`config.mk`:
```
export PLATFORM = ihp-sg13g2
export DESIGN_NAME = adder_bist_controller
export DESIGN_NICKNAME = d
export VERILOG_FILES = /design/src/rtl/adder_bist_pkg.sv /design/src/rtl/adder_bist_vecgen.sv /design/src/rtl/adder_bist_controller.sv
export SDC_FILE = /design/constraint.sdc
export NUM_CORES = 1
export LEC_CHECK = 0
export BUFFER_PORTS_ARGS = -buffer_cell sg13g2_buf_4
export CORE_ASPECT_RATIO = 1.2
export CORE_MARGIN = 18
export CORE_UTILIZATION = 50
export DETAILED_ROUTE_END_ITERATION = 10
export PLACE_DENSITY = 0.78
export SLEW_MARGIN = 5
export SYNTH_ARGS = -nofsm -noshare
export SYNTH_HDL_FRONTEND = slang
export SYNTH_SLANG_ARGS = --single-unit
```
`constraint.sdc`:
```
create_clock -name clk -period 2.2 [get_ports clk]
set_clock_uncertainty 0.1 [all_clocks]
set_input_delay 0.11 -clock clk [delete_from_list [all_inputs] [get_ports clk]]
set_output_delay 0.11 -clock clk [all_outputs]
set_load 0.02 [all_outputs]
```
`src/rtl/adder_bist_pkg.sv`:
```
// Shared types and helpers for the adder BIST controller: FSM states,
// Galois LFSR tap masks (odd widths 3..31) and the golden-sum reference.
package adder_bist_pkg;

    typedef enum logic [2:0] {S_IDLE, S_DRIVE, S_WAIT, S_CHECK, S_DONE} state_t;

    // Toggle mask for a right-shifting Galois LFSR; bit t-1 set for each tap t.
    function automatic logic [31:0] lfsr_taps(input int width);
        case (width)
            3:       lfsr_taps = 32'h0000_0006;
            5:       lfsr_taps = 32'h0000_0014;
            7:       lfsr_taps = 32'h0000_0060;
            9:       lfsr_taps = 32'h0000_0110;
            11:      lfsr_taps = 32'h0000_0500;
            13:      lfsr_taps = 32'h0000_100D;
            15:      lfsr_taps = 32'h0000_6000;
            17:      lfsr_taps = 32'h0001_2000;
            19:      lfsr_taps = 32'h0004_0023;
            21:      lfsr_taps = 32'h0014_0000;
            23:      lfsr_taps = 32'h0042_0000;
            25:      lfsr_taps = 32'h0120_0000;
            27:      lfsr_taps = 32'h0400_0013;
            29:      lfsr_taps = 32'h1400_0000;
            31:      lfsr_taps = 32'h4800_0000;
            default: lfsr_taps = 32'h0000_0000;
        endcase
    endfunction

    function automatic logic [32:0] golden_sum(input logic [31:0] a, input logic [31:0] b,
                                               input logic cin);
        golden_sum = {1'b0, a} + {1'b0, b} + {32'b0, cin};
    endfunction

endpackage

```
`src/rtl/adder_bist_vecgen.sv`:
```
// Operand vector source: exhaustive index counter by default, or a Galois
// LFSR when ADDER_BIST_LFSR_EN is defined.
import adder_bist_pkg::*;

module adder_bist_vecgen #(
    parameter int N = 8
`ifdef ADDER_BIST_LFSR_EN
    , parameter int SEED = 1
`endif
) (
    input  logic         clk,
    input  logic         rst,
    input  logic         load,
    input  logic         advance,
    output logic [2*N:0] vec
);
    localparam int W = 2 * N + 1;

`ifdef ADDER_BIST_LFSR_EN
    localparam logic [W-1:0] TAPS   = W'(lfsr_taps(W));
    // The all-zero state is a lock-up state, so a zero seed becomes 1.
    localparam logic [W-1:0] SEED_V = (W'(SEED) == '0) ? W'(1) : W'(SEED);

    always_ff @(posedge clk) begin
        if (rst)
            vec <= '0;
        else if (load)
            vec <= SEED_V;
        else if (advance)
            vec <= (vec >> 1) ^ (vec[0] ? TAPS : '0);
    end
`else
    always_ff @(posedge clk) begin
        if (rst)
            vec <= '0;
        else if (load)
            vec <= '0;
        else if (advance)
            vec <= vec + W'(1);
    end
`endif

endmodule

```
`src/rtl/adder_bist_controller.sv`:
```
// BIST controller for an external adder: drives vectors, checks results after
// LATENCY settle cycles. Define ADDER_BIST_LFSR_EN for pseudo-random vectors.
import adder_bist_pkg::*;

module adder_bist_controller #(
    parameter int N           = 8,
    parameter int LATENCY     = 0,
    parameter int NUM_VECTORS = 256,
    parameter int SEED        = 1
) (
    input  logic         clk,
    input  logic         rst,
    input  logic         start,
    output logic         busy,
    output logic         done,
    output logic         pass,
    output logic [N-1:0] dut_a,
    output logic [N-1:0] dut_b,
    output logic         dut_cin,
    input  logic [N-1:0] dut_sum,
    input  logic         dut_cout,
    output logic [15:0]  err_count,
    output logic         fail_valid,
    output logic [N-1:0] fail_a,
    output logic [N-1:0] fail_b,
    output logic         fail_cin
);
    localparam int WW = (LATENCY > 1) ? $clog2(LATENCY) : 1;

    if (NUM_VECTORS < 1 || NUM_VECTORS > 65536 || SEED < 0 || N < 1 || N > 15) begin : g_param_check
        $error("adder_bist_controller: parameter out of range");
    end

    state_t        state;
    logic [2*N:0]  vec;
    logic          load, advance, last, mismatch;
    logic [N-1:0]  sum_q;
    logic          cout_q;
    logic [32:0]   gold;
    logic [15:0]   vcnt, err_inc;
    logic [WW-1:0] wcnt;

    adder_bist_vecgen #(
        .N(N)
`ifdef ADDER_BIST_LFSR_EN
        , .SEED(SEED)
`endif
    ) u_vecgen (
        .clk     (clk),
        .rst     (rst),
        .load    (load),
        .advance (advance),
        .vec     (vec)
    );

    // Operands come straight off the generator register, so they only move
    // on the edge that enters DRIVE.
    assign dut_cin = vec[0];
    assign dut_b   = vec[N:1];
    assign dut_a   = vec[2*N:N+1];

    assign load     = start && (state == S_IDLE || state == S_DONE);
    assign last     = (vcnt == 16'(NUM_VECTORS - 1));
    assign advance  = (state == S_CHECK) && !last;
    assign gold     = golden_sum(32'(dut_a), 32'(dut_b), dut_cin);
    assign mismatch = gold != 33'({cout_q, sum_q});
    assign err_inc  = (err_count == 16'hFFFF) ? err_count : err_count + 16'd1;

    // Adder outputs are registered first; CHECK compares what was captured
    // on the edge that entered it.
    always_ff @(posedge clk) begin
        if (rst) begin
            sum_q  <= '0;
            cout_q <= 1'b0;
        end else begin
            sum_q  <= dut_sum;
            cout_q <= dut_cout;
        end
    end

    always_ff @(posedge clk) begin
        if (rst) begin
            state      <= S_IDLE;
            busy       <= 1'b0;
            done       <= 1'b0;
            pass       <= 1'b0;
            err_count  <= '0;
            fail_valid <= 1'b0;
            fail_a     <= '0;
            fail_b     <= '0;
            fail_cin   <= 1'b0;
            vcnt       <= '0;
            wcnt       <= '0;
        end else begin
            case (state)
                S_IDLE, S_DONE: begin
                    if (start) begin
                        state      <= S_DRIVE;
                        busy       <= 1'b1;
                        done       <= 1'b0;
                        pass       <= 1'b0;
                        err_count  <= '0;
                        fail_valid <= 1'b0;
                        fail_a     <= '0;
                        fail_b     <= '0;
                        fail_cin   <= 1'b0;
                        vcnt       <= '0;
                    end
                end
                S_DRIVE: begin
                    wcnt  <= '0;
                    state <= (LATENCY > 0) ? S_WAIT : S_CHECK;
                end
                S_WAIT: begin
                    if (wcnt == WW'(LATENCY - 1))
                        state <= S_CHECK;
                    else
                        wcnt <= wcnt + WW'(1);
                end
                S_CHECK: begin
                    if (mismatch) begin
                        err_count <= err_inc;
                        if (!fail_valid) begin
                            fail_valid <= 1'b1;
                            fail_a     <= dut_a;
                            fail_b     <= dut_b;
                            fail_cin   <= dut_cin;
                        end
                    end
                    if (last) begin
                        state <= S_DONE;
                        busy  <= 1'b0;
                        done  <= 1'b1;
                        pass  <= !mismatch && (err_count == 16'd0);
                    end else begin
                        vcnt  <= vcnt + 16'd1;
                        state <= S_DRIVE;
                    end
                end
                default: state <= S_IDLE;
            endcase
        end
    end

endmodule
```
## Word-level counts from Yosys, hierarchy flattened

Cells that the tools add are included.

- Add/sub/neg operators: 6
- $mul: 0
- Divide/modulo/power cells: 0
- Order comparisons: 0
- Eq/ne operators: 14
- Shifts and indexed selects: 0
- Mux-type cells: 32
- Bitwise logic cells: 0
- Reduce and logical (&&, ||, !) cells: 18

Operators with widths:

| kind | number |
|---|---|
| 16-bit two-way mux | 4 |
| 16-bit case mux with 2 select lines | 2 |
| 8-bit two-way mux | 5 |
| 16-bit by 1-bit adder with 16-bit output, second input constant | 2 |
| 8-bit case mux with 2 select lines | 2 |
| 17-bit by 1-bit adder with 17-bit output, second input constant | 1 |
| 16-bit equality test, second input constant | 1 |
| 16-bit by 8-bit equality test with 1-bit output, second input constant | 1 |
| 16-bit logical NOT | 1 |
| 2-bit != test, second input constant | 7 |
| 1-bit case mux with 2 select lines | 6 |
| 3-bit case mux with 4 select lines | 1 |
| 9-bit by 1-bit adder with 10-bit output | 1 |
| 10-bit by 9-bit != test with 1-bit output | 1 |
| 8-bit by 8-bit adder with 9-bit output | 1 |
| 1-bit two-way mux | 9 |
| 3-bit two-way mux | 3 |
| 3-bit AND reduction | 3 |
| 4-bit AND reduction | 2 |
| 3-bit by 2-bit equality test with 1-bit output, second input constant | 2 |
| 2-bit nonzero test | 2 |
| 2-bit OR reduction | 2 |
| 3-bit by 1-bit equality test with 1-bit output, second input constant | 1 |
| 3-bit equality test, second input constant | 1 |
| other kinds (6) | 9 |

- Register bits after elaboration: 83
- Latch bits: 0
- RAM bits: 0
- Memory bits (read-only): 0
- Input bits: 12
- Memories kept: 0

## Depth between registers and ports, before layout

Gate-level depths: netlist of the first run.

- Word-level depth: 7
- Gate-level depth with buffers: 13

## By module

From an unflattened synthesis of the first run, not the netlist that was laid out.

- Cells, all modules: 540
- Area, all modules: 8565.7 µm²

By module, submodules not included:

| module | instances | cells each | area each (µm²) | seq. area each (µm²) |
|---|---|---|---|---|
| adder_bist_controller | 1 | 453 | 7032.5 | 3233.3 |
| adder_bist_vecgen | 1 | 87 | 1533.2 | 832.8 |

## Worst setup path after synthesis of the first run

Ideal clock, no wire load.

- Path type: register -> register
- Start point: register u_vecgen.vec[9]
- End point: register fail_b[1]
- Library setup time: 0.122 ns
- Data arrival time: 1.554 ns
- Path slack: 0.424 ns
- Cell stages (with the launch flop): 14
- Path buffers: 5
- Clock period less this slack: 1.776 ns
- Cell sequence: dfrbpq_1 > buf_8 > a22oi_1 > a22oi_1 > buf_4 > a21o_1 > buf_2 > a21oi_1 > a221oi_1 > nand4_1 > buf_4 > nand2_2 > buf_8 > mux2_1

- Cells in the longest elaborated chain, start to end: 5

Ends and longest elaborated chain:

| item | RTL line | source |
|---|---|---|
| start, declared | adder_bist_vecgen.sv:15 | `output logic [2*N:0] vec` |
| start signal, assigned | adder_bist_vecgen.sv:39 | `vec <= vec + W'(1);` |
| 8-bit by 8-bit adder with 9-bit output | adder_bist_pkg.sv:31 | `golden_sum = {1'b0, a} + {1'b0, b} + {32'b0, cin};` |
| 9-bit by 1-bit adder with 10-bit output | adder_bist_pkg.sv:31 |  |
| 10-bit by 9-bit != test with 1-bit output | adder_bist_controller.sv:66 | `assign mismatch = gold != 33'({cout_q, sum_q});` |
| 2-bit != test (no line) | - |  |
| 4-bit AND reduction (no line) | - |  |
| end signal, assigned | adder_bist_controller.sv:126 | `fail_b <= dut_b;` |
| end, declared | adder_bist_controller.sv:25 | `output logic [N-1:0] fail_b,` |

Every way passes these cells.
A chain may end at the register's enable or synchronous reset.

## Final worst setup path of the first run

- Start point: register u_vecgen.vec[1]
- End point: register err_count[10]

- Cells in the longest elaborated chain, start to end: 5

Ends and longest elaborated chain:

| item | RTL line | source |
|---|---|---|
| 8-bit by 8-bit adder with 9-bit output | adder_bist_pkg.sv:31 |  |
| 9-bit by 1-bit adder with 10-bit output | adder_bist_pkg.sv:31 |  |
| 10-bit by 9-bit != test with 1-bit output | adder_bist_controller.sv:66 |  |
| 2-bit != test (no line) | - |  |
| 4-bit AND reduction (no line) | - |  |
| end signal, assigned | adder_bist_controller.sv:122 | `err_count <= err_inc;` |
| end, declared | adder_bist_controller.sv:22 | `output logic [15:0] err_count,` |

Every way passes these cells.

==> results.md, run 1 <==
* Run status: finished with violations
* Violated checks: max-fanout violations
* CTS sink count at just over 80
* Setup_tns at 0 ns
* Post-place instance area at about 10,000 um2
* Die Area at 29,080 um2
* Sequential cell area fraction in the yosys report at 0.4501
* Max-Cap Viols at 0
* Die H at 183.2 um
* NumNets Final at 761
* Diode count at 0
* Max Fclk at 0.4908 GHz
* Setup crit end kind: register
* Metal3 Wirelength at just over 7000 um
* Final instance area at between 10,000 and 15,000 um2
* Actual slew at the worst max-slew pin at approximately 0.33 ns
* # H-tree levels at 4
* Final hold slack at approximately 0.19 ns
* FILL cells at 877
* Metal4 WL at approximately 660 um
* Initial antenna violation count at 0
* Final core utilization at 0.6397
* Final worst slack at roughly 0.16 ns
* Final Hold Viols at 0
* TAP cells at 0
* Initial Utilization at 0.5138
* Share of cells above drive strength 1 at 0.1250
* Syn avg cell area at roughly 16 um2
* Wl on Metal2 at ~9200 um
* Root Driver: buf_8
* Pwr Total at 3.891 mW
* Peak supply drop at ~9.5 mV
* Placed Cells incl. Taps at roughly 720
* Crit path kind: reg2reg
* Min cycle time layout at around 2 ns
* Largest net degree at the start of global routing at 17
* Top-count cell post-synth: dfrbpq_1
* Post-CTS Setup Inserts at 0
* Crit path largest cell delay at 0.32 ns
* Max Slew Vio Count at 0
* # rows at 38
* First-pass GRT wire length at approximately 28,000 um
* Synth warn at 1
* Vias in the first global route at 4,476
* Tot GR Track Use at 0.08407
* I/O pins at 66
* Via Count at between 4,000 and 5,000
* Worst r2r src: u_vecgen.vec[1]$_SDFFE_PP0P_
* IO Port Bufs at between 60 and 70
* Critical Path RT at approximately 2.3 ns
* Cell area power density at between 300 and 400 nW/um2
* Setup Viol. Count Final at 0
* Syn Inst Count at around 580
* Synth Flop Type: dfrbpq_1
* Flops & latches, synth at 83
* Core area at 17,580 um2
* R2R depth at 9
* Hold WC Path Type: reg2reg
* Top cells by area, synth: dfrbpq_1, o21ai_1, nor2_1
* Routability Congestion at 0.5258
* Die W at about 160 um
* Tcrit/Tclk final at 0.9262
* Num CTS Buffers at 17
* Reg-to-reg slack, setup at approximately 0.16 ns
* Cell Chain, Critical Path: o21ai_1 > a22oi_1 > a21oi_2 > mux2_1 > a221oi_1 > and4_1 > buf_2 > o21ai_1 > o21ai_1
* DRC errors left at 0
* Multi-input gate area at 4155 um2
* Iteration-0 DRC Markers at 331
* CTS clock-pin slew for the worst setup and hold paths at roughly 0.03 ns
* DRT Pass-1 Iters at 4
* Crit path DAT at ~2.1 ns
* Mapped cell area at roughly 9000 um2
* Hold_sp: vcnt[3]$_SDFFE_PP0P_
* Synth cell count leaders: dfrbpq_1, nor2_1, o21ai_1
* CTS max path bufs at 2
* CP Max Fanout at 8
* Vias/cell at roughly 5.7
* Reg-to-Reg End: err_count[10]$_SDFFE_PP0P_
* Max-Slew Margin vs Limit at 0.8680
* Most frequent CP cell: o21ai_1
* Worst skew pair latency at roughly 0.30 ns
* Worst path top cell family by delay: compound AO/OA/AOI/OAI gates
* Pins over their fanout limit at 1
* Final cell count without fillers at 760
* Post-detail-place hpwl at approximately 13,000 um
* Post-synth cell types at 36
* Register Area at between 4000 and 5000 um2
* WL/cell at between 20 and 25 um
* Unrepaired setup endpoints after global routing: false
* WHS Endpoint: vcnt[3]$_SDFFE_PP0P_
* Area grow syn2layout at 24.50%
* Buffers & Inverters on Critical Path at 1
* Final wirelength at 17,090 um
* Remaining antenna violation count at 0
* Yosys top cell by area: dfrbpq_1
* WHS Path Cells at 2
* CTS tree: built
* Total grt overflow at 0
* Setup crit start kind: register
* Leak at ~470 nW
* CP max stage cell: and4_1
* Post-synth top area share at 0.4501
* Setup WS pre-CTS at 0.2335 ns
-- state kept, by name, summed over array words and instances, names as in the netlist, 3 cells and up --
name          cells
u_vecgen.vec     17
err_count        16
vcnt             16
fail_a            8
fail_b            8
sum_q             8
state             3
-- kinds of logic after synthesis --
logic type / count (synthesis) / synth area share
AO/OA/AOI/OAI: 126 / 0.1380
XOR/XNOR: 48 / 0.07713
buffers and inverters: 73 / 0.08918
flip-flops: 83 / 0.4501
multiplexers: 6 / 0.01205
other: 1 / 0.0008034
AND/OR/NAND/NOR: 238 / 0.2328
-- layer usage --
layer	vias up	global-route usage	part of all wire
Metal5	-	0	0.0011
Metal4	6	0.004563	0.038
Metal3	105	0.1237	0.42
Metal2	1940	0.2214	0.54
Metal1	2298	-	-
-- report_power, final --
part           switching, mW  internal (mW)
registers             0.0157           2.07
clock network          0.497           1.11
logic                  0.127         0.0760
-- layout by cell type (no fill, tap or decap), types with 13 or more instances in the layout --
cell      count
dfrbpq_1     83
tiehi        83
buf_4        65
nor2_1       60
o21ai_1      57
buf_1        47
nand2_1      43
a21oi_1      43
inv_1        32
nand3_1      30
xnor2_1      29
nor2b_1      29
nand4_1      23
xor2_1       19
buf_16       16
a21o_1       13
nor3_1       13
-- cell type report --
class,instances,area share
Clock buffer,17,0.06662
Inverter,19,0.009195
Timing Repair Buffer,127,0.1334
Clock inverter,13,0.006291
Sequential cell,83,0.3615
Tie cell,83,0.05356
Multi-Input combinational cell,418,0.3694
-- worst register-to-register path: stages (launching register included) --
cell      delay (ns)
dfrbpq_1        0.24
o21ai_1         0.13
a22oi_1         0.17
a21oi_2         0.17
mux2_1          0.20
a221oi_1        0.20
and4_1          0.32
buf_2           0.19
o21ai_1         0.09
o21ai_1         0.11
-- worst max path at each step --
stage	depth (start not counted)	end	start	slack (ns)
6_report	9	err_count[10]$_SDFFE_PP0P_	u_vecgen.vec[1]$_SDFFE_PP0P_	0.16
5_1_grt	9	fail_b[0]$_SDFFE_PP0P_	u_vecgen.vec[10]$_SDFFE_PP0P_	0.03
4_1_cts	9	err_count[10]$_SDFFE_PP0P_	u_vecgen.vec[1]$_SDFFE_PP0P_	0.22
3_5_place_dp	9	err_count[10]$_SDFFE_PP0P_	u_vecgen.vec[1]$_SDFFE_PP0P_	0.23
3_3_place_gp	9	err_count[10]$_SDFFE_PP0P_	u_vecgen.vec[1]$_SDFFE_PP0P_	0.32
2_1_floorplan	13	fail_b[1]$_SDFFE_PP0P_	u_vecgen.vec[9]$_SDFFE_PP0P_	0.42
-- what timing repair did --
item,CTS,global route
hold buffers,11,0
resized for setup,0,0
endpoints found under the hold margin,13,0
Note: power is estimated with default switching activity, not from simulation.
==> run 2: changes to the inputs <==
Settings changed: CORE_UTILIZATION 50 to 45, PLACE_DENSITY 0.78 to 0.72, REMOVE_ABC_BUFFERS from default to 1.
==> run 2 against run 1 <==
Compared with the run above:
- largest cell class unchanged
- critical path type unchanged
- fmax is essentially flat
- largest power group unchanged
- non-clock buffer count grew 4
- cell count grew 0.53%
- utilization shrank 5.9 points
- first-iteration DRC count grew 0.30%
- die area grew 8.7%
- sequential share of layout area shrank 0.17 points
- the run still ends with max-fanout violations unresolved
- total power grew 0.60%
==> results.md, run 2 (same netlist as run 1, synthesis figures left out) <==
* Setup crit start kind: register (unchanged)
* Max-Cap Viols at 0 (unchanged)
* CTS sink count at 83 (unchanged)
* Violated checks: max-fanout violations (unchanged)
* Run status: finished with violations (unchanged)
* # rows at 40 (was 38)
* Final hold slack at 0.2039 ns (was 0.1851 ns)
* Die H at 191.2 um (was 183.2 um)
* Post-place instance area at 10,240 um2 (was 10,250 um2)
* # H-tree levels at 4 (unchanged)
* Top reg by flops: u_vecgen.vec (unchanged)
* CP Max Fanout at 8 (unchanged)
* Pwr Total at 3.914 mW (was 3.891 mW)
* Vias in the first global route at 4,437 (was 4,476)
* WL/cell at 23.19 um (was 22.49 um)
* CTS clock-pin slew for the worst setup and hold paths at 0.03 ns (about the same)
* Via Count at 4,414 (was 4,349)
* Worst skew pair latency at 0.30 ns (about the same)
* Crit path DAT at 2.09 ns (was 2.10 ns)
* Initial antenna violation count at 0 (unchanged)
* DRC errors left at 0 (unchanged)
* NumNets Final at 765 (was 761)
* FILL cells at 1,072 (was 877)
* Total grt overflow at 0 (unchanged)
* I/O pins at 66 (unchanged)
* Cell area power density at 346.3 nW/um2 (was 345.9 nW/um2)
* Die W at 165.3 um (was 158.7 um)
* Setup crit end kind: register (unchanged)
* Max-Slew Margin vs Limit at 0.8661 (was 0.8680)
* Leak at 573.6 nW (was 469.1 nW)
* Tot GR Track Use at 0.07952 (was 0.08407)
* Max FFs per register at 17 (unchanged)
* Final wirelength at 17,720 um (was 17,090 um)
* Max Slew Vio Count at 0 (unchanged)
* Largest registers: u_vecgen.vec: 17 flops, err_count: 16 flops, vcnt: 16 flops (unchanged)
* Most frequent cells in the layout: dfrbpq_1, tiehi, buf_4 (unchanged)
* Tcrit/Tclk final at 0.9257 (was 0.9262)
* First-pass GRT wire length at 28,630 um (was 28,400 um)
* Peak supply drop at 4.072 mV (was 9.465 mV)
* CTS tree: built (unchanged)
* Pins over their fanout limit at 1 (unchanged)
* Hold WC Path Type: reg2reg (unchanged)
* Die Area at 31,610 um2 (was 29,080 um2)
* Largest net degree at the start of global routing at 17 (unchanged)
* Vias/cell at 5.777 (was 5.722)
* Root Driver: buf_8 (unchanged)
* Post-detail-place hpwl at 13,650 um (was 13,390 um)
* Actual slew at the worst max-slew pin at 0.3357 ns (was 0.3310 ns)
* Max Fclk at 0.4910 GHz (was 0.4908 GHz)
* Setup_tns at 0 ns (unchanged)
* Remaining antenna violation count at 0 (unchanged)
* Final Hold Viols at 0 (unchanged)
* CTS max path bufs at 2 (unchanged)
* Iteration-0 DRC Markers at 332 (was 331)
* Final instance area at 11,300 um2 (was 11,250 um2)
* Critical Path RT at 2.26 ns (about the same)
* IO Port Bufs at 65 (unchanged)
* Min cycle time layout at 2.037 ns (was 2.038 ns)
* Area grow syn2layout at 25.11% (was 24.50%)
* Share of cells above drive strength 1 at 0.1257 (was 0.1250)
* Num CTS Buffers at 17 (unchanged)
* Initial Utilization at 0.4645 (was 0.5138)
* Diode count at 0 (unchanged)
* Crit path kind: reg2reg (unchanged)
* Routability Congestion at 0.4795 (was 0.5258)
* TAP cells at 0 (unchanged)
* Core area at 19,450 um2 (was 17,580 um2)
* Unrepaired setup endpoints after global routing: false (unchanged)
* Setup Viol. Count Final at 0 (unchanged)
* DRT Pass-1 Iters at 4 (unchanged)
[run 2: cell count changes in the layout (fill, tap and decap cells not counted)]
| cell | delta |
|---|---|
| a21o_1 | -1 |
| a21o_2 | +1 |
| buf_4 | +1 |
| buf_1 | +2 |
| buf_2 | -1 |
| dlygate4sd3_1 | +2 |
[run 2: stage by stage]
stage | std cells | utilization | setup slack (ns)
floorplan | 603 | - | -0.4177
global placement | 718 | 0.5266 | 0.2392
detailed placement | 718 | 0.5266 | 0.1644
CTS | 761 | 0.5797 | 0.1527
global route | 764 | 0.5811 | 0.004493
finish | 764 | 0.5811 | 0.1635
[run 2: worst max-delay path, cell delays in order, from the launching register on]
cell	delay, ns
dfrbpq_1	0.22
inv_1	0.12
a22oi_1	0.27
a21o_2	0.22
a21oi_1	0.08
a221oi_1	0.21
nand4_1	0.16
buf_4	0.13
buf_2	0.09
buf_1	0.14
a221oi_1	0.16
[run 2: per-layer routing]
layer	GRT usage	vias up	routed length (um)
Metal5	0	-	0
Metal4	0.002261	0	684
Metal3	0.1151	113	7351
Metal2	0.2104	1996	9684
Metal1	-	2305	-
[run 2: worst paths after layout]
check / cells past startpoint / start / slack [ns] / end
worst max-delay path: 10 / u_vecgen.vec[2]$_SDFFE_PP0P_ / 0.16 / err_count[0]$_SDFFE_PP0P_
worst min register to register: 2 / vcnt[3]$_SDFFE_PP0P_ / 0.20 / vcnt[3]$_SDFFE_PP0P_
worst min-delay path: 2 / vcnt[3]$_SDFFE_PP0P_ / 0.20 / vcnt[3]$_SDFFE_PP0P_
worst max register to register: 10 / u_vecgen.vec[2]$_SDFFE_PP0P_ / 0.16 / err_count[0]$_SDFFE_PP0P_
[run 2: layout make-up]
type / instances / area, um2 / area share
Clock inverter: 13 / 70.76 / 0.006261
Inverter: 19 / 103.4 / 0.009151
Sequential cell: 83 / 4066 / 0.3598
Clock buffer: 17 / 749.3 / 0.06630
Tie cell: 83 / 602.4 / 0.05330
Multi-Input combinational cell: 418 / 4157 / 0.3678
Timing Repair Buffer: 131 / 1553 / 0.1374
[run 2: power breakdown]
group | switching, mW | total (mW) | internal (mW)
combinational | 0.129 | 0.208 | 0.0783
clock | 0.517 | 1.62 | 1.11
sequential | 0.0145 | 2.08 | 2.07
[run 2: what timing repair did]
item,in CTS,in global routing
hold endpoints to repair,12,0
setup endpoints to repair,0,3
hold buffers,13,0
setup buffers,0,3
resized for setup,0,2
==> run 3: changes to the inputs <==
Settings changed: CORE_UTILIZATION 45 to 35, PLACE_DENSITY 0.72 to 0.62.
Clock period 2.2 ns to 1.83 ns, I/O delays scaled along.
==> run 3 against run 2 <==
Compared with the run above:
- sequential share of layout area fell by 1.2 points
- total power rose by 21%
- global-route usage fell by 1.2 points
- utilization fell by 12 points
- the flow still finishes with violations (max-fanout violations)
- setup slack got worse by 0.10 ns
- flip-flop and latch count did not move
- combinational power rose by 35%
- sequential power rose by 20%
==> results.md, run 3 (same netlist as run 1, synthesis figures left out) <==
* Run status: finished with violations (unchanged)
* Violated checks: max-fanout violations (unchanged)
* Largest net degree at the start of global routing at 17 (unchanged)
* Most frequent CP cell: o21ai_1 (was a221oi_1)
* Comb power frac at 0.059 (was 0.053)
* Die W at 182.7 um (was 165.3 um)
* Max FFs per register at 17 (unchanged)
* Setup WS pre-CTS at -0.002579 ns (was 0.1644 ns)
* Final worst slack at 0.05889 ns (was 0.1635 ns)
* Area grow syn2layout at 29.83% (was 25.11%)
* Vias in the first global route at 4,631 (was 4,437)
* Most frequent cells in the layout: tiehi, dfrbpq_1, buf_4, buf_1, nor2_1 (was dfrbpq_1, tiehi, buf_4)
* Iteration-0 DRC Markers at 275 (was 332)
* Cell area power density at 402.7 nW/um2 (was 346.3 nW/um2)
* # rows at 46 (was 40)
* CTS clock-pin slew for the worst setup and hold paths at 0.03 ns (about the same)
* Root Driver: buf_8 (unchanged)
* Via Count at 4,594 (was 4,414)
* CP Max Fanout at 5 (was 8)
* Min cycle time layout at 1.771 ns (was 2.037 ns)
* CP max stage cell: and4_2 (was a22oi_1)
* Worst skew pair latency at 0.30 ns (about the same)
* Crit path largest cell delay at 0.27 ns (about the same)
* CTS tree: built (unchanged)
* Crit path DAT at 1.83 ns (was 2.09 ns)
* CTS sink count at 83 (unchanged)
* Num CTS Buffers at 17 (unchanged)
* Final cell count without fillers at 796 (was 764)
* Reg-to-reg slack, setup at 0.06 ns (was 0.16 ns)
* Hold WC Path Type: reg2reg (unchanged)
* Post-detail-place hpwl at 14,730 um (was 13,650 um)
* Diode count at 0 (unchanged)
* R2R depth at 9 (was 10)
* Reg-to-Reg End: fail_a[3]$_SDFFE_PP0P_ (was err_count[0]$_SDFFE_PP0P_)
* Final core utilization at 0.4607 (was 0.5811)
* Share of cells above drive strength 1 at 0.1621 (was 0.1257)
* Die Area at 38,720 um2 (was 31,610 um2)
* Worst setup path start: u_vecgen.vec[11]$_SDFFE_PP0P_ (was u_vecgen.vec[2]$_SDFFE_PP0P_)
* Commonest non-fill, non-tap cell in the layout: tiehi
* DRC errors left at 0 (unchanged)
* Setup crit end kind: register (unchanged)
* Remaining antenna violation count at 0 (unchanged)
* Max Fclk at 0.5646 GHz (was 0.4910 GHz)
* Placed Cells incl. Taps at 745 (was 718)
* Max Slew Vio Count at 0 (unchanged)
* Critical Path RT at 1.89 ns (was 2.26 ns)
* IO Port Bufs at 65 (unchanged)
* First-pass GRT wire length at 29,900 um (was 28,630 um)
* Routability Congestion at 0.5044 (was 0.4795)
* Initial antenna violation count at 0 (unchanged)
* Unrepaired setup endpoints after global routing: true (was false)
* Total grt overflow at 0 (unchanged)
* Pwr Total at 4.723 mW (was 3.914 mW)
* Peak supply drop at 5.158 mV (was 4.072 mV)
* Top reg by flops: u_vecgen.vec (unchanged)
* Final Hold Viols at 0 (unchanged)
* CTS max path bufs at 2 (unchanged)
* Max-Slew Margin vs Limit at 0.8140 (was 0.8661)
* Max-Cap Viols at 0 (unchanged)
* Final hold slack at 0.1902 ns (was 0.2039 ns)
* Leak at 916.5 nW (was 573.6 nW)
* Setup crit start kind: register (unchanged)
* Pins over their fanout limit at 1 (unchanged)
* Tcrit/Tclk final at 0.9678 (was 0.9257)
* DRT Pass-1 Iters at 4 (unchanged)
* Tot GR Track Use at 0.06721 (was 0.07952)
* Cell Chain, Critical Path: a22oi_1 > nor2_1 > a21o_2 > a21oi_1 > a221oi_1 > and4_2 > buf_1 > o21ai_1 > o21ai_1 (was inv_1 > a22oi_1 > a21o_2 > a21oi_1 > a221oi_1 > nand4_1 > buf_4 > buf_2 > buf_1 > a221oi_1)
* Clock share of power at 0.411 (was 0.415)
* Initial Utilization at 0.3549 (was 0.4645)
* Critical Path End: fail_a[3]$_SDFFE_PP0P_ (was err_count[0]$_SDFFE_PP0P_)
* NumNets Final at 797 (was 765)
* WL/cell at 23.81 um (was 23.19 um)
* Actual slew at the worst max-slew pin at 0.4664 ns (was 0.3357 ns)
* Crit path kind: reg2reg (unchanged)
* # H-tree levels at 4 (unchanged)
* Die H at 212.0 um (was 191.2 um)
* TAP cells at 0 (unchanged)
* Internal at 3.930 mW (was 3.252 mW)
* Core area at 25,460 um2 (was 19,450 um2)
* Vias/cell at 5.771 (was 5.777)
* Net Sw Power at 0.7919 mW (was 0.6611 mW)
* I/O pins at 66 (unchanged)
* Worst r2r src: u_vecgen.vec[11]$_SDFFE_PP0P_ (was u_vecgen.vec[2]$_SDFFE_PP0P_)
* Switching share of power at 0.1677 (was 0.1689)
* Setup Viol. Count Final at 0 (unchanged)
* Largest registers: u_vecgen.vec: 17 flops, err_count: 16 flops, vcnt: 16 flops (unchanged)
* Final wirelength at 18,950 um (was 17,720 um)
* Seq pwr share at 0.530 (was 0.532)
==> run 3: changes by cell type in the layout (fill, tap and decap cells not counted), moves of 2 or more <==
cell / before / now
a21oi_1: 43 / 41
a21oi_2: 2 / 4
buf_1: 49 / 67
buf_2: 3 / 11
buf_8: 1 / 8
dfrbpq_1: 83 / 75
dfrbpq_2: 0 / 8
dlygate4sd3_1: 13 / 11
nor3_1: 13 / 11
nor3_2: 1 / 3
nor4_1: 7 / 4
nor4_2: 2 / 5
==> run 3: worst max-delay path, delay by kind of cell, from the launching register on <==
| kind | cells | cell delay (ns) |
|---|---|---|
| AO/OA/AOI/OAI | 6 | 0.70 |
| flip-flops | 1 | 0.25 |
| buffers and inverters | 1 | 0.13 |
| AND/OR/NAND/NOR | 2 | 0.45 |
==> run 3: timing repair <==
action                     CTS  global route
setup endpoints to repair    3            44
hold endpoints to repair    15             0
gates resized for setup      0            26
setup buffers                5             5
hold buffers                11             0
pin swaps                    3            12
==> run 3: worst min-delay path by stage <==
stage / to / cells past startpoint / from / slack [ns]
5_1_grt: vcnt[3]$_SDFFE_PP0P_ / 2 / vcnt[3]$_SDFFE_PP0P_ / 0.21
4_1_cts: vcnt[3]$_SDFFE_PP0P_ / 2 / vcnt[3]$_SDFFE_PP0P_ / 0.19
3_5_place_dp: sum_q[5]$_SDFF_PP0_ / 2 / dut_sum[5] / 0.15
2_1_floorplan: done$_SDFFE_PP0P_ / 1 / rst / 0.04
3_3_place_gp: sum_q[5]$_SDFF_PP0_ / 2 / dut_sum[5] / 0.15
6_report: vcnt[3]$_SDFFE_PP0P_ / 2 / vcnt[3]$_SDFFE_PP0P_ / 0.19
==> run 3: stage by stage <==
step           instance area (um2)   TNS (ns)
2_1_floorplan                 8927     -20.83
3_3_place_gp                 10530          0
3_5_place_dp                 10530  -0.002579
4_1_cts                      11570          0
5_1_grt                      11730   -0.07468
6_report                     11730          0
==> run 3: power by group through the flow <==
stage | Combinational (mW) | Clock (mW) | Sequential (mW)
after floorplan | 0.133 | 0 | 2.53
after global placement | 0.253 | 0 | 2.52
after detailed placement | 0.257 | 0 | 2.52
after CTS | 0.275 | 1.97 | 2.50
after global routing | 0.310 | 2.06 | 2.50
final | 0.280 | 1.94 | 2.50
==> run 3: per-layer routing <==
layer | GRT usage | part of all wire | vias to the layer above | wire length, um
Metal1 | - | - | 2375 | -
Metal2 | 0.1781 | 0.55 | 2080 | 10400
Metal3 | 0.09672 | 0.40 | 139 | 7637
Metal4 | 0.004061 | 0.048 | 0 | 915
Metal5 | 0 | 0 | - | 0
==> run 3: final cells by class <==
| type | instances | area (um2) |
|---|---|---|
| multi-input combinational | 418 | 4218 |
| tie | 83 | 602.4 |
| timing repair buffer | 163 | 1903 |
| sequential | 83 | 4081 |
| inverter | 19 | 103.4 |
| clock buffer | 17 | 749.3 |
| clock inverter | 13 | 70.76 |
| fill | 1573 | 13730 |
